==> config.mk <==
export PLATFORM = ihp-sg13g2
export DESIGN_NAME = down_timer
export DESIGN_NICKNAME = d
export VERILOG_FILES = /design/src/rtl/down_timer.sv
export SDC_FILE = /design/constraint.sdc
export NUM_CORES = 1
export LEC_CHECK = 0
export BUFFER_PORTS_ARGS = -buffer_cell sg13g2_buf_2
export CORE_AREA = 22 22 85 88
export DETAILED_ROUTE_END_ITERATION = 7
export DIE_AREA = 0 0 107 110
export PLACE_DENSITY = 0.59
export SETUP_SLACK_MARGIN = 0.15
export SLEW_MARGIN = 10
export SYNTH_ARGS = -nofsm -noshare
export SYNTH_HDL_FRONTEND = slang
export SYNTH_SLANG_ARGS = --single-unit
==> constraint.sdc <==
create_clock -name clock -period 1.2 [get_ports clock]
set_clock_uncertainty 0.15 [all_clocks]
set_input_delay 0.24 -clock clock [delete_from_list [all_inputs] [get_ports clock]]
set_output_delay 0.24 -clock clock [all_outputs]
set_load 0.01 [all_outputs]
==> src/rtl/down_timer.sv <==
// Loadable down-counter with a one-cycle expiry pulse and a cancel input.
// Optional auto-reload of the last loaded value is enabled by defining DOWN_TIMER_RELOAD_EN.
module down_timer #(
    parameter int WIDTH = 8
) (
    input  logic             clock,
    input  logic             reset,
    input  logic             enable,
    input  logic             cancel,
    input  logic             load_valid,
    input  logic [WIDTH-1:0] load_value,
    output logic             load_ready,
    output logic [WIDTH-1:0] count_out,
    output logic             busy,
    output logic             expired
);

    typedef enum logic [1:0] {
        IDLE = 2'd0,
        RUN  = 2'd1,
        DONE = 2'd2
    } state_t;

    state_t           state_q, state_d;
    logic [WIDTH-1:0] count_q, count_d;
`ifdef DOWN_TIMER_RELOAD_EN
    logic [WIDTH-1:0] reload_q, reload_d;
`endif

    always_comb begin
        state_d = state_q;
        count_d = count_q;
`ifdef DOWN_TIMER_RELOAD_EN
        reload_d = reload_q;
`endif
        case (state_q)
            IDLE: begin
                if (load_valid) begin
                    count_d = load_value;
`ifdef DOWN_TIMER_RELOAD_EN
                    reload_d = load_value;
`endif
                    state_d = (load_value == '0) ? DONE : RUN;
                end
            end
            RUN: begin
                // cancel wins over enable and leaves the count where it stopped
                if (cancel) begin
                    state_d = IDLE;
                end else if (enable) begin
                    count_d = count_q - WIDTH'(1);
                    if (count_q == WIDTH'(1)) begin
                        state_d = DONE;
                    end
                end
            end
            DONE: begin
`ifdef DOWN_TIMER_RELOAD_EN
                if (reload_q != '0) begin
                    state_d = RUN;
                    count_d = reload_q;
                end else begin
                    state_d = IDLE;
                end
`else
                state_d = IDLE;
`endif
            end
            default: state_d = IDLE;
        endcase
    end

    always_ff @(posedge clock or posedge reset) begin
        if (reset) begin
            state_q  <= IDLE;
            count_q  <= '0;
`ifdef DOWN_TIMER_RELOAD_EN
            reload_q <= '0;
`endif
        end else begin
            state_q  <= state_d;
            count_q  <= count_d;
`ifdef DOWN_TIMER_RELOAD_EN
            reload_q <= reload_d;
`endif
        end
    end

    assign load_ready = (state_q == IDLE);
    assign busy       = (state_q == RUN);
    assign expired    = (state_q == DONE);
    assign count_out  = count_q;

endmodule
==> summary by stage, run 1 <==
CTS
The clock passes through at most 2 buffers. The CTS tree is built. The clock drives 10 sinks. The cell at the root of the clock tree is sg13g2_buf_2.

The clock-pin slew of the registers on the worst-case setup and hold paths is 0.06 ns. CTS built an H-tree with a depth of 1. The clock insertion delay at the later pin of the skew report is 0.16 ns. In this run, post-CTS hold repair placed 0 buffers. Buffers inserted during clock tree synthesis total 3.

Synth
The fraction of the mapped netlist area in compound gates was 0.2358. After synthesis the netlist holds a flip-flop and latch count of 10. After technology mapping, the gate count stands at 80. The sequential-to-total area share from yosys stat is 0.4135. Of the total synthesized cell area, the portion taken by XOR and XNOR cells is 0. Summed over all instances, the cell type with the most area after synthesis is sg13g2_dfrbpq_1. The synthesized area per cell is 14.81 um^2. The number of warnings printed during yosys synthesis is 1. By area, the combinational part of the netlist is dominated by simple AND/OR/NAND/NOR gates.

The most used flip-flop cell after synthesis is sg13g2_dfrbpq_1. The count of unique library cells instantiated by Yosys is 23. In the post-synthesis netlist, the biggest area contributors are sg13g2_dfrbpq_1 41%, sg13g2_o21ai_1 7.7%, sg13g2_a21o_1 5.4%.

The area of the mapped netlist is 1185 um^2. Of the total synthesized cell area, the portion taken by AND, OR, NAND and NOR gates is 0.2588. The portion of synthesized area spent on multiplexers is 0.03063. The number of nets handed over by synthesis was 93. The top cell type's share of synthesized area is 0.4135.

Place
The final weighted congestion in routability-driven placement is 0.4760. The HPWL reported at the end of detailed placement is 2392 um. The minimum setup slack after placement is 0.01106 ns. The count of buffers added on input and output ports is 23.

Pwr
The power density relative to cell area is 992.8 nW/um^2. Of the total power, combinational logic draws 0.474. The share of total power dissipated in sequential elements is 0.455.

Of the total power, the clock network draws 0.071. The switching part of the total power is 0.3420. The power after layout is 0.001684 W. The internal power consumption is 0.001108 W. VDD sags by at most 5.585 mV. The leakage power of the design is 157.2 nW. In this run the power spent charging and discharging nets is 0.0005760 W.

Timing
Setup repair after global routing could not meet its margin everywhere. The worst relative slew slack is 0.9381. The final-report max-slew violation count is 0. Setup slack on the critical path of the routed design comes to 0.1077 ns.

The max-fanout violation count came to 0. Setup violations remaining at the end of the flow were counted as 0. At the pin with the least slew margin, the transition time is 0.1553 ns.

The timing-limited maximum frequency is 0.9155 GHz. The final-layout worst hold slack is 0.1264 ns. The final setup TNS is 0 ns. The clock period could shrink to 1.092 ns. Of the available clock period, the critical path in the final layout requires 0.9103. The final number of hold-violating endpoints came to 0.

Run
The tool flagged a number of max-cap violations equal to 0.

Run status
The run finished with clean final reports.

Layout
The area growth from synthesis to layout is 43.18%. The share of cells above drive strength 1 is 0.4127. The layout has 251 filler cells. The count of nets after finishing is 141. The number of diodes is 0.

Critical path
For the worst setup path, the data arrival time is 0.99 ns. At the worst endpoint, the required time is 1.09 ns. The nature of the critical path endpoint is a register.

The startpoint of the worst setup timing path is state_q[0]. The worst reg2reg path startpoint is state_q[0]. STA classifies the critical path startpoint as a register. In this run the worst path has a maximum fanout of 5.

The worst setup path is of the reg -> reg kind.

Routing
The routed length on Metal4 is 114 um. The detailed-routing iteration count for the pre-antenna-repair pass is 4. In the detailed route, the total length drawn on Metal3 is 1327 um.

The detailed router finished its first iteration with 81 violations. The wire length per cell after detailed routing is 25.09 um. The final layout contains routed wiring with a total length of 3161 um. The average vias per placed instance is 6.000. The total number of vias is 756. The residual DRC count is 0. The detailed router put a total of 1720 um of wire on Metal2. The remaining number of nets flagged by the antenna check after routing is 0.

Hold path
The worst hold path begins at load_valid. In this run the worst hold path is classified as in -> reg.

Floorplanning
The vertical extent of the die is 110 um. The number of placement rows is 17. The x dimension of the die is 107 um. The tapcell count is 0. The top-level port count is 24.

The area inside the core boundary is 4041 um^2. The floorplan step defined a die boundary enclosing 11770 um^2. The initial utilization of the core area, before any placement, comes to 0.2932.

Global route
The wire length of the first global-routing pass is 4874 um. The number of global-route vias before repair is 780. The number of antenna violations at the first check in global routing is 0.

The total congestion overflow after global routing is 0. Entering global routing, the biggest net connects 9 pins. The overall fraction of global-route tracks in use is 0.03855.
[registers in the layout (all words and copies together) (netlist names)]
register	count
count_out	8
state_q	2
[synth_stat cells (all sizes together) (4+ instances only)]
| cell | count |
|---|---|
| nor4 | 4 |
| dfrbpq | 10 |
| a21oi | 8 |
| o21ai | 10 |
| nand4 | 4 |
| a21o | 5 |
| nor2 | 6 |
| inv | 6 |
[power by group through the flow]
stage / Combinational [W] / Clock [W] / Sequential [W]
2_1_floorplan: 0.000331 / 0 / 0.000778
3_3_place_gp: 0.000664 / 0 / 0.000746
3_5_place_dp: 0.000669 / 0 / 0.000749
4_1_cts: 0.000741 / 0.000119 / 0.000749
5_1_grt: 0.000879 / 0.000129 / 0.000783
6_report: 0.000799 / 0.000119 / 0.000766
[final cells by class]
| class | instances | area (um^2) | area share |
|---|---|---|---|
| Clock buffer | 3 | 27.22 | 0.01604 |
| Multi-Input combinational cell | 61 | 667.7 | 0.3936 |
| Sequential cell | 10 | 499.0 | 0.2941 |
| Timing Repair Buffer | 46 | 464.5 | 0.2738 |
| Inverter | 6 | 38.10 | 0.02246 |
[repair_timing]
item                       4_1_cts  5_1_grt
pin swaps                        2        6
setup buffers                    7        3
setup endpoints to repair       12       13
gates resized for setup          9       12
[through the flow]
| step | std cells | util | cell area, um^2 |
|---|---|---|---|
| finish | 126 | 0.4198 | 1696 |
| global route | 126 | 0.4198 | 1696 |
| CTS | 123 | 0.3969 | 1604 |
| detailed placement | 113 | 0.3696 | 1493 |
| global placement | 113 | 0.3696 | 1493 |
| floorplan | 80 | - | 1185 |
[routing by layer]
metal	share of wire	global-route usage	up-vias
Metal3	0.42	0.05764	26
Metal1	-	-	392
Metal5	0	0	-
Metal2	0.54	0.1013	338
Metal4	0.036	0	0
[worst max-delay path: stages (launching register included)]
cell and delay [ns]:
sg13g2_dfrbpq_2 0.22, sg13g2_buf_8 0.08, sg13g2_nand2b_1 0.09, sg13g2_a21oi_2 0.13, sg13g2_buf_1 0.11, sg13g2_buf_2 0.08, sg13g2_a21oi_2 0.05, sg13g2_a21oi_1 0.07
[kinds of logic after synthesis]
logic type      count (synthesis)
simple gates                   32
flops                          10
mux                             2
buf+inv                         9
compound gates                 27
[final timing paths]
kind / cells past startpoint / endpoint / slack, ns
setup / recovery: 7 / count_out[7] / 0.11
hold / removal: 3 / state_q[0] / 0.13
setup reg to reg: 7 / count_out[7] / 0.11
hold reg to reg: 2 / count_out[7] / 0.18
max in group asynchronous: 3 / count_out[2] / 0.50
min in group asynchronous: 2 / count_out[5] / 0.24
[cell usage in the layout (no fill, tap or decap), types with 2 or more instances in the layout]
master / count
sg13g2_nand3b_1: 2
sg13g2_buf_2: 31
sg13g2_nand2b_1: 2
sg13g2_a22oi_1: 3
sg13g2_mux2_1: 2
sg13g2_o21ai_1: 10
sg13g2_a21oi_2: 3
sg13g2_nand2_1: 3
sg13g2_a21o_1: 5
sg13g2_nand4_1: 4
sg13g2_buf_8: 4
sg13g2_dfrbpq_1: 5
sg13g2_nor3_1: 2
sg13g2_and2_1: 2
sg13g2_nor2_1: 5
sg13g2_buf_1: 12
sg13g2_nor4_2: 3
sg13g2_a21oi_1: 5
sg13g2_nor2b_1: 2
sg13g2_dfrbpq_2: 5
sg13g2_buf_4: 2
sg13g2_nand3_1: 3
sg13g2_inv_1: 5
Power figures use the tool's default switching activity.
==> inputs of run 2 (changes only) <==
Settings changed: BUFFER_PORTS_ARGS -buffer_cell sg13g2_buf_2 to -buffer_cell sg13g2_buf_4.
==> run 2 against run 1 <==
- hold slack got worse by 0.00066 ns
- cell count increased by 2.4%
- register-to-register slack about the same
- critical path type unchanged
- first-iteration DRC count decreased by 60%
- clock power about the same
- power increased by 4.1%
- die area unchanged
==> summary by stage, run 2 (same netlist as run 1, synthesis figures left out) <==
Run status
The run finished with clean final reports.

Global route
The first global-routing pass estimated 4766 um of wire. The maximum number of pins on one net before global-route repair is 9. The number of global-route vias before repair was 777. The number of antenna violations at the first check in global routing came to 0. The overall fraction of global-route tracks in use is 0.03801. The total congestion overflow after global routing is 0.

Floorplanning
The core region is 4041 um^2. 24 I/O pins were placed. Measured along the y axis, the die boundary spans 110 um. In this run the core area contains 17 standard-cell rows. The floorplan step defined a die boundary enclosing 11770 um^2. The flow inserted 0 tap cells. The initial utilization of the core area, before any placement, comes to 0.2932.

The x dimension of the die is 107 um.

Critical path
The kind of cell adding the most delay to the critical path is compound AO/OA/AOI/OAI gates. The worst reg2reg path startpoint is state_q[0]. The critical-path maximum fanout is 5. The arrival time at the worst endpoint is 1.01 ns. The worst setup path is launched from a register.

STA classifies the critical path endpoint as a register. The signal on the critical path passes through buf_2, nand2b_1, a21oi_2, mux2_1, a21o_1. The type of the setup path with the least slack is reg -> reg.

The number of buffer and inverter stages on the critical path is 1. The startpoint of the worst setup timing path is state_q[0]. The standard cell with the maximum stage delay on the critical path is sg13g2_dfrbpq_2. The required time reported for the critical path endpoint is 1.11 ns.

The delay of the slowest cell on the worst path is 0.21 ns.

CTS
For this design, the CTS-stage hold fixing added 0 buffers. The clock-pin slew of the registers on the worst-case setup and hold paths is 0.06 ns. In this run the number of H-tree levels came out at 1. The number of clock buffers added by TritonCTS is 3.

The cell at the root of the clock tree is sg13g2_buf_2. TritonCTS built the clock tree. The clock insertion delay at the later pin of the skew report is 0.16 ns. The maximum root-to-sink buffer count is 2. The number of sinks handled by clock tree synthesis is 10.

Timing
Based on the critical path, the design can be clocked at up to 0.9091 GHz. The max-fanout violation count is 0. The final-report max-slew violation count is 0. The clock period could shrink to 1.100 ns.

The final setup TNS is 0 ns. The worst relative slew slack is 0.9348. The number of failing setup endpoints in the final timing report is 0. Setup repair after global routing could not meet its margin everywhere. The final number of hold-violating endpoints is 0. The slew at the pin closest to its max-slew limit is 0.1635 ns. The share of the clock period used by the worst path is 0.9167.

Place
The cell area after placement is 1609 um^2. The final weighted congestion in routability-driven placement is 0.4762. The HPWL reported at the end of detailed placement is 2457 um. The quantity of I/O buffers inserted on ports is 23.

Layout
The utilization of the core after routing is 0.4481. In the final design database the tool counted 144 nets. Counting the fill cells in the layout gives 261. Leaving out fill and tap cells, the most frequent cells in the layout are 24 x sg13g2_buf_4, 13 x sg13g2_buf_2, 11 x sg13g2_buf_1.

The most common library cell in the layout ignoring fill and taps is sg13g2_buf_4. The repair_antennas step left the layout with diodes totalling 0. In the final layout, the share of cells above drive strength 1 is 0.3798. The flip-flop count of the largest register after layout is 8. The area growth from synthesis to layout is 52.83%. The finished cells cover 1811 um^2.

Routing
The first detailed-routing pass took 4 iterations. In this run, the number of DRC markers left after iteration 0 of detailed routing was 32. The routed length on Metal4 is 92 um.

The detailed router used layers up to and including Metal4. The Metal3 wire length is 1319 um. Once detail routing completed, the nets flagged for antenna violations numbered 0.

The final layout contains routed wiring with a total length of 3080 um. For this block, wires on Metal2 add up to 1667 um. The total number of vias is 746. Dividing the detail-routed wire length by the instance count gives 23.88 um.

The residual DRC count is 0. The average vias per placed instance is 5.783.

Pwr
For this design the ratio of total power to cell area is 968.5 nW/um^2. In this run the static leakage power is 149.0 nW. The maximum resistive drop on vdd is 9.227 mV. The completed layout was analyzed and its total power is 0.001754 W.

Run
The number of max-cap violations is 0.

Hold path
The worst hold path begins at load_valid. The class of the tightest hold or removal check is in -> reg.
[run 2: path summary, 6_finish.rpt]
check,slack (ns),depth (start not counted),endpoint
worst max-delay path,0.1,5,count_out[0]
worst min-delay path,0.13,3,state_q[0]
worst max register to register,0.1,5,count_out[0]
worst min register to register,0.17,2,count_out[7]
max in group asynchronous,0.52,3,count_out[2]
min in group asynchronous,0.23,2,count_out[4]
[run 2: routing by layer]
layer	global-route usage	up-vias
Metal4	0	0
Metal2	0.09926	325
Metal5	0	-
Metal3	0.05732	22
Metal1	-	399
[run 2: metrics by stage]
| step | cells | hold WS (ns) | worst slack [ns] |
|---|---|---|---|
| final | 129 | 0.1258 | 0.09996 |
| after global routing | 129 | 0.1226 | 0.06219 |
| after CTS | 123 | 0.1199 | 0.1247 |
| after detailed placement | 114 | 0.1563 | 0.02206 |
| after global placement | 114 | 0.1562 | 0.05281 |
| after floorplan | 80 | 0.1267 | 0.1573 |
[run 2: final cells by class]
| type | instances | area (um^2) | area share |
|---|---|---|---|
| Multi-Input combinational cell | 61 | 642.3 | 0.3547 |
| Clock buffer | 3 | 27.22 | 0.01503 |
| Sequential cell | 10 | 493.5 | 0.2725 |
| Inverter | 6 | 34.47 | 0.01904 |
| Timing Repair Buffer | 49 | 613.3 | 0.3387 |
[run 2: power by group]
part           internal (W)  total (W)  switching [W]
Sequential         0.000647   0.000728      0.0000809
Clock             0.0000498   0.000120      0.0000705
Combinational      0.000490   0.000906       0.000416
Total               0.00119    0.00175       0.000567
[run 2: repair_timing]
action | in CTS | in global routing
endpoints found under the setup margin | 13 | 17
pin swaps | 1 | 6
gates cloned | 0 | 0
resized for setup | 9 | 11
setup buffers | 6 | 6
[run 2: worst register-to-register path, stage by stage (launching register included)]
cell	delay [ns]
sg13g2_dfrbpq_2	0.21
sg13g2_buf_2	0.08
sg13g2_nand2b_1	0.09
sg13g2_a21oi_2	0.16
sg13g2_mux2_1	0.20
sg13g2_a21o_1	0.10
==> inputs of run 3 (changes only) <==
--- a/config.mk
+++ b/config.mk
@@ -16,2 +16,3 @@
 export SYNTH_HDL_FRONTEND = slang
 export SYNTH_SLANG_ARGS = --single-unit
+export TNS_END_PERCENT = 50
==> constraint.sdc (replaced) <==
create_clock -name clock -period 1.2 [get_ports clock]
set_clock_uncertainty 0.15 [all_clocks]
set_input_delay 0.06 -clock clock [delete_from_list [all_inputs] [get_ports clock]]
set_output_delay 0.06 -clock clock [all_outputs]
set_load 0.01 [all_outputs]
==> run 3 against run 2 <==
- non-clock buffer count increased by 5
- wire length increased by 8.8%
- critical path depth decreased by 1
- sequential power increased by 2%
==> summary by stage, run 3 (same netlist as run 1, synthesis figures left out) <==
Routing
For this block, the routed nets add up to 3350 um of wire. The total number of vias is 791. The residual DRC count is 0. Once detail routing completed, the nets flagged for antenna violations numbered 0. The wire length per cell after detailed routing is 25.00 um. After detailed routing, the number of vias per cell comes to 5.903. After the first detailed-routing iteration, the DRC count stood at 57. The detailed-routing iteration count for the pre-antenna-repair pass is 4.

Floorplanning
The floorplan step set the die height to 110 um. From left edge to right edge, the die measures 107 um. The total area inside the core boundary comes to 4041 um^2. The die covers 11770 um^2. The starting utilization of the core area is 0.2932. The number of placement rows is 17. The tapcell count is 0.

In this run the count of I/O pins placed on the die edge is 24.

Hold path
The cell count of the worst hold path is 3. The launch instance of the worst min-delay path is load_value[0]. The class of the tightest hold or removal check is in -> reg. The worst hold path terminates at count_out[0].

Global route
The overall fraction of global-route tracks in use is 0.04142. The total congestion overflow after global routing is 0. The number of antenna violations at the first check in global routing is 0.

The wire length of the first global-routing pass is 5277 um. The maximum number of pins on one net before global-route repair is 9. The number of global-route vias before repair was 828.

Critical path
STA classifies the critical path startpoint as a register. The worst register-to-register path begins at state_q[0]. For the worst flop-to-flop path, the logic depth is 4. The end of the worst register-to-register path is count_out[0].

By startpoint and endpoint, the worst setup path is classified as reg -> reg. Along the worst path, the maximum fanout reaches 7. STA puts the critical path data required time at 1.10 ns. The nature of the critical path endpoint is a register. Data arrives at the worst endpoint at 0.94 ns. The setup slack of the worst register-to-register path is 0.16 ns.

Place
The quantity of I/O buffers inserted on ports is 23. The final weighted congestion in routability-driven placement is 0.4764. The HPWL after detailed placement is 2529 um. Timing analysis after detailed placement gives a worst setup slack of 0.09035 ns.

CTS
CTS built an H-tree with a depth of 1. Counting every sink on the clock net gives 10. The maximum root-to-sink buffer count is 2. The cell at the root of the clock tree is sg13g2_buf_2. The number of buffers created by CTS is 3. The clock-pin slew of the registers on the worst-case setup and hold paths is 0.06 ns.

The CTS tree is built. The clock insertion delay at the later pin of the skew report is 0.17 ns.

Layout
The share of cells above drive strength 1 is 0.3507. The number of antenna diodes in the final layout is 0. The register with the most flip-flops in the layout has 8 of them. For this run, the post-layout net count is 149. The number of fillers in the final layout is 244.

The sequential standard cell area is 493.5 um^2. From synthesis to final layout, the design area changed by 59.88%. The area of the multi-input gates is 660.4 um^2. The library cell used most frequently in the layout, excluding fill and tap cells, is sg13g2_buf_4. In the layout the commonest cells are 24 x sg13g2_buf_4, 14 x sg13g2_buf_1, 10 x sg13g2_o21ai_1, 10 x sg13g2_buf_2, 8 x sg13g2_dfrbpq_1.

The utilization of the core after routing is 0.4688.

Timing
The worst pin sits at a relative slew slack of 0.9230. Once routing completed, OpenROAD measured the worst setup slack at 0.1601 ns. Setup violations remaining at the end of the flow were counted as 0. Based on the critical path, the design can be clocked at up to 0.9616 GHz.

In the finished design, the share of the clock period the worst path needs comes to 0.8666. Adding up every negative setup slack in the final design gives 0 ns. The final number of hold-violating endpoints came to 0. Setup repair after global routing could not meet its margin everywhere.

The final-report max-slew violation count is 0. The worst path needs 1.040 ns of the cycle, external delays included. The max-fanout violation count was 0. At the pin with the least slew margin, the transition time is 0.1930 ns.

Run
Max-cap violations in this run came to 0.

Pwr
In this run the static leakage power is 147.8 nW. The power after layout is 0.001756 W. The maximum resistive drop on vdd is 7.378 mV. Dividing total power by cell area gives a power density of 926.9 nW/um^2.

Run status
The flow ran to the end, and the final reports show no timing, DRC or antenna violations.
[run 3: cell types whose count changed in the layout (fill, tap and decap cells not counted), moves of 2 or more]
cell,before,now
sg13g2_dlygate4sd3_1,0,7
sg13g2_buf_2,13,10
sg13g2_buf_1,11,14
sg13g2_buf_8,4,2
[run 3: worst max-delay path by stage]
stage | startpoint | endpoint | slack, ns
finish | state_q[0] | count_out[0] | 0.16
global route | count_out[2] | state_q[1] | 0.12
CTS | count_out[3] | count_out[7] | 0.15
detailed placement | state_q[0] | count_out[4] | 0.09
global placement | state_q[0] | count_out[4] | 0.11
floorplan | count_out[1] | count_out[7] | 0.16
[run 3: worst max-delay path, cell delays in order, from the launching register on]
cell and delay (ns):
sg13g2_dfrbpq_2 0.23, sg13g2_nand3b_1 0.11, sg13g2_a21oi_2 0.14, sg13g2_mux2_1 0.20, sg13g2_a21o_1 0.10
[run 3: final cells by class]
| class | count | area share |
|---|---|---|
| Sequential cell | 10 | 0.2605 |
| Multi-Input combinational cell | 61 | 0.3487 |
| Timing Repair Buffer | 54 | 0.3563 |
| Clock buffer | 3 | 0.01437 |
| Inverter | 6 | 0.02011 |
[run 3: layer usage]
layer	vias up	global-route usage	share of wire	wire length, um
Metal4	0	0.001225	0.047	159
Metal2	353	0.1046	0.52	1739
Metal5	-	0	0	0
Metal3	29	0.06433	0.43	1451
Metal1	409	-	-	-
[run 3: report_power, final]
group / internal, W / switching (W)
Sequential: 0.000647 / 0.0000960
Combinational: 0.000470 / 0.000421
Clock: 0.0000499 / 0.0000724
[run 3: repair_timing]
item,CTS,global route
setup buffers,0,7
pin swaps,0,9
setup endpoints to repair,10,11
hold buffers,7,0
resized for setup,5,16
endpoints found under the hold margin,7,0
[run 3: stage by stage]
| stage | hold slack, ns | instance area [um^2] | cells |
|---|---|---|---|
| after floorplan | 0.01506 | 1185 | 80 |
| after global placement | 0.1112 | 1608 | 117 |
| after detailed placement | 0.1004 | 1608 | 117 |
| after CTS | 0.001236 | 1758 | 127 |
| after global routing | 0.008296 | 1894 | 134 |
| final | 0.01037 | 1894 | 134 |
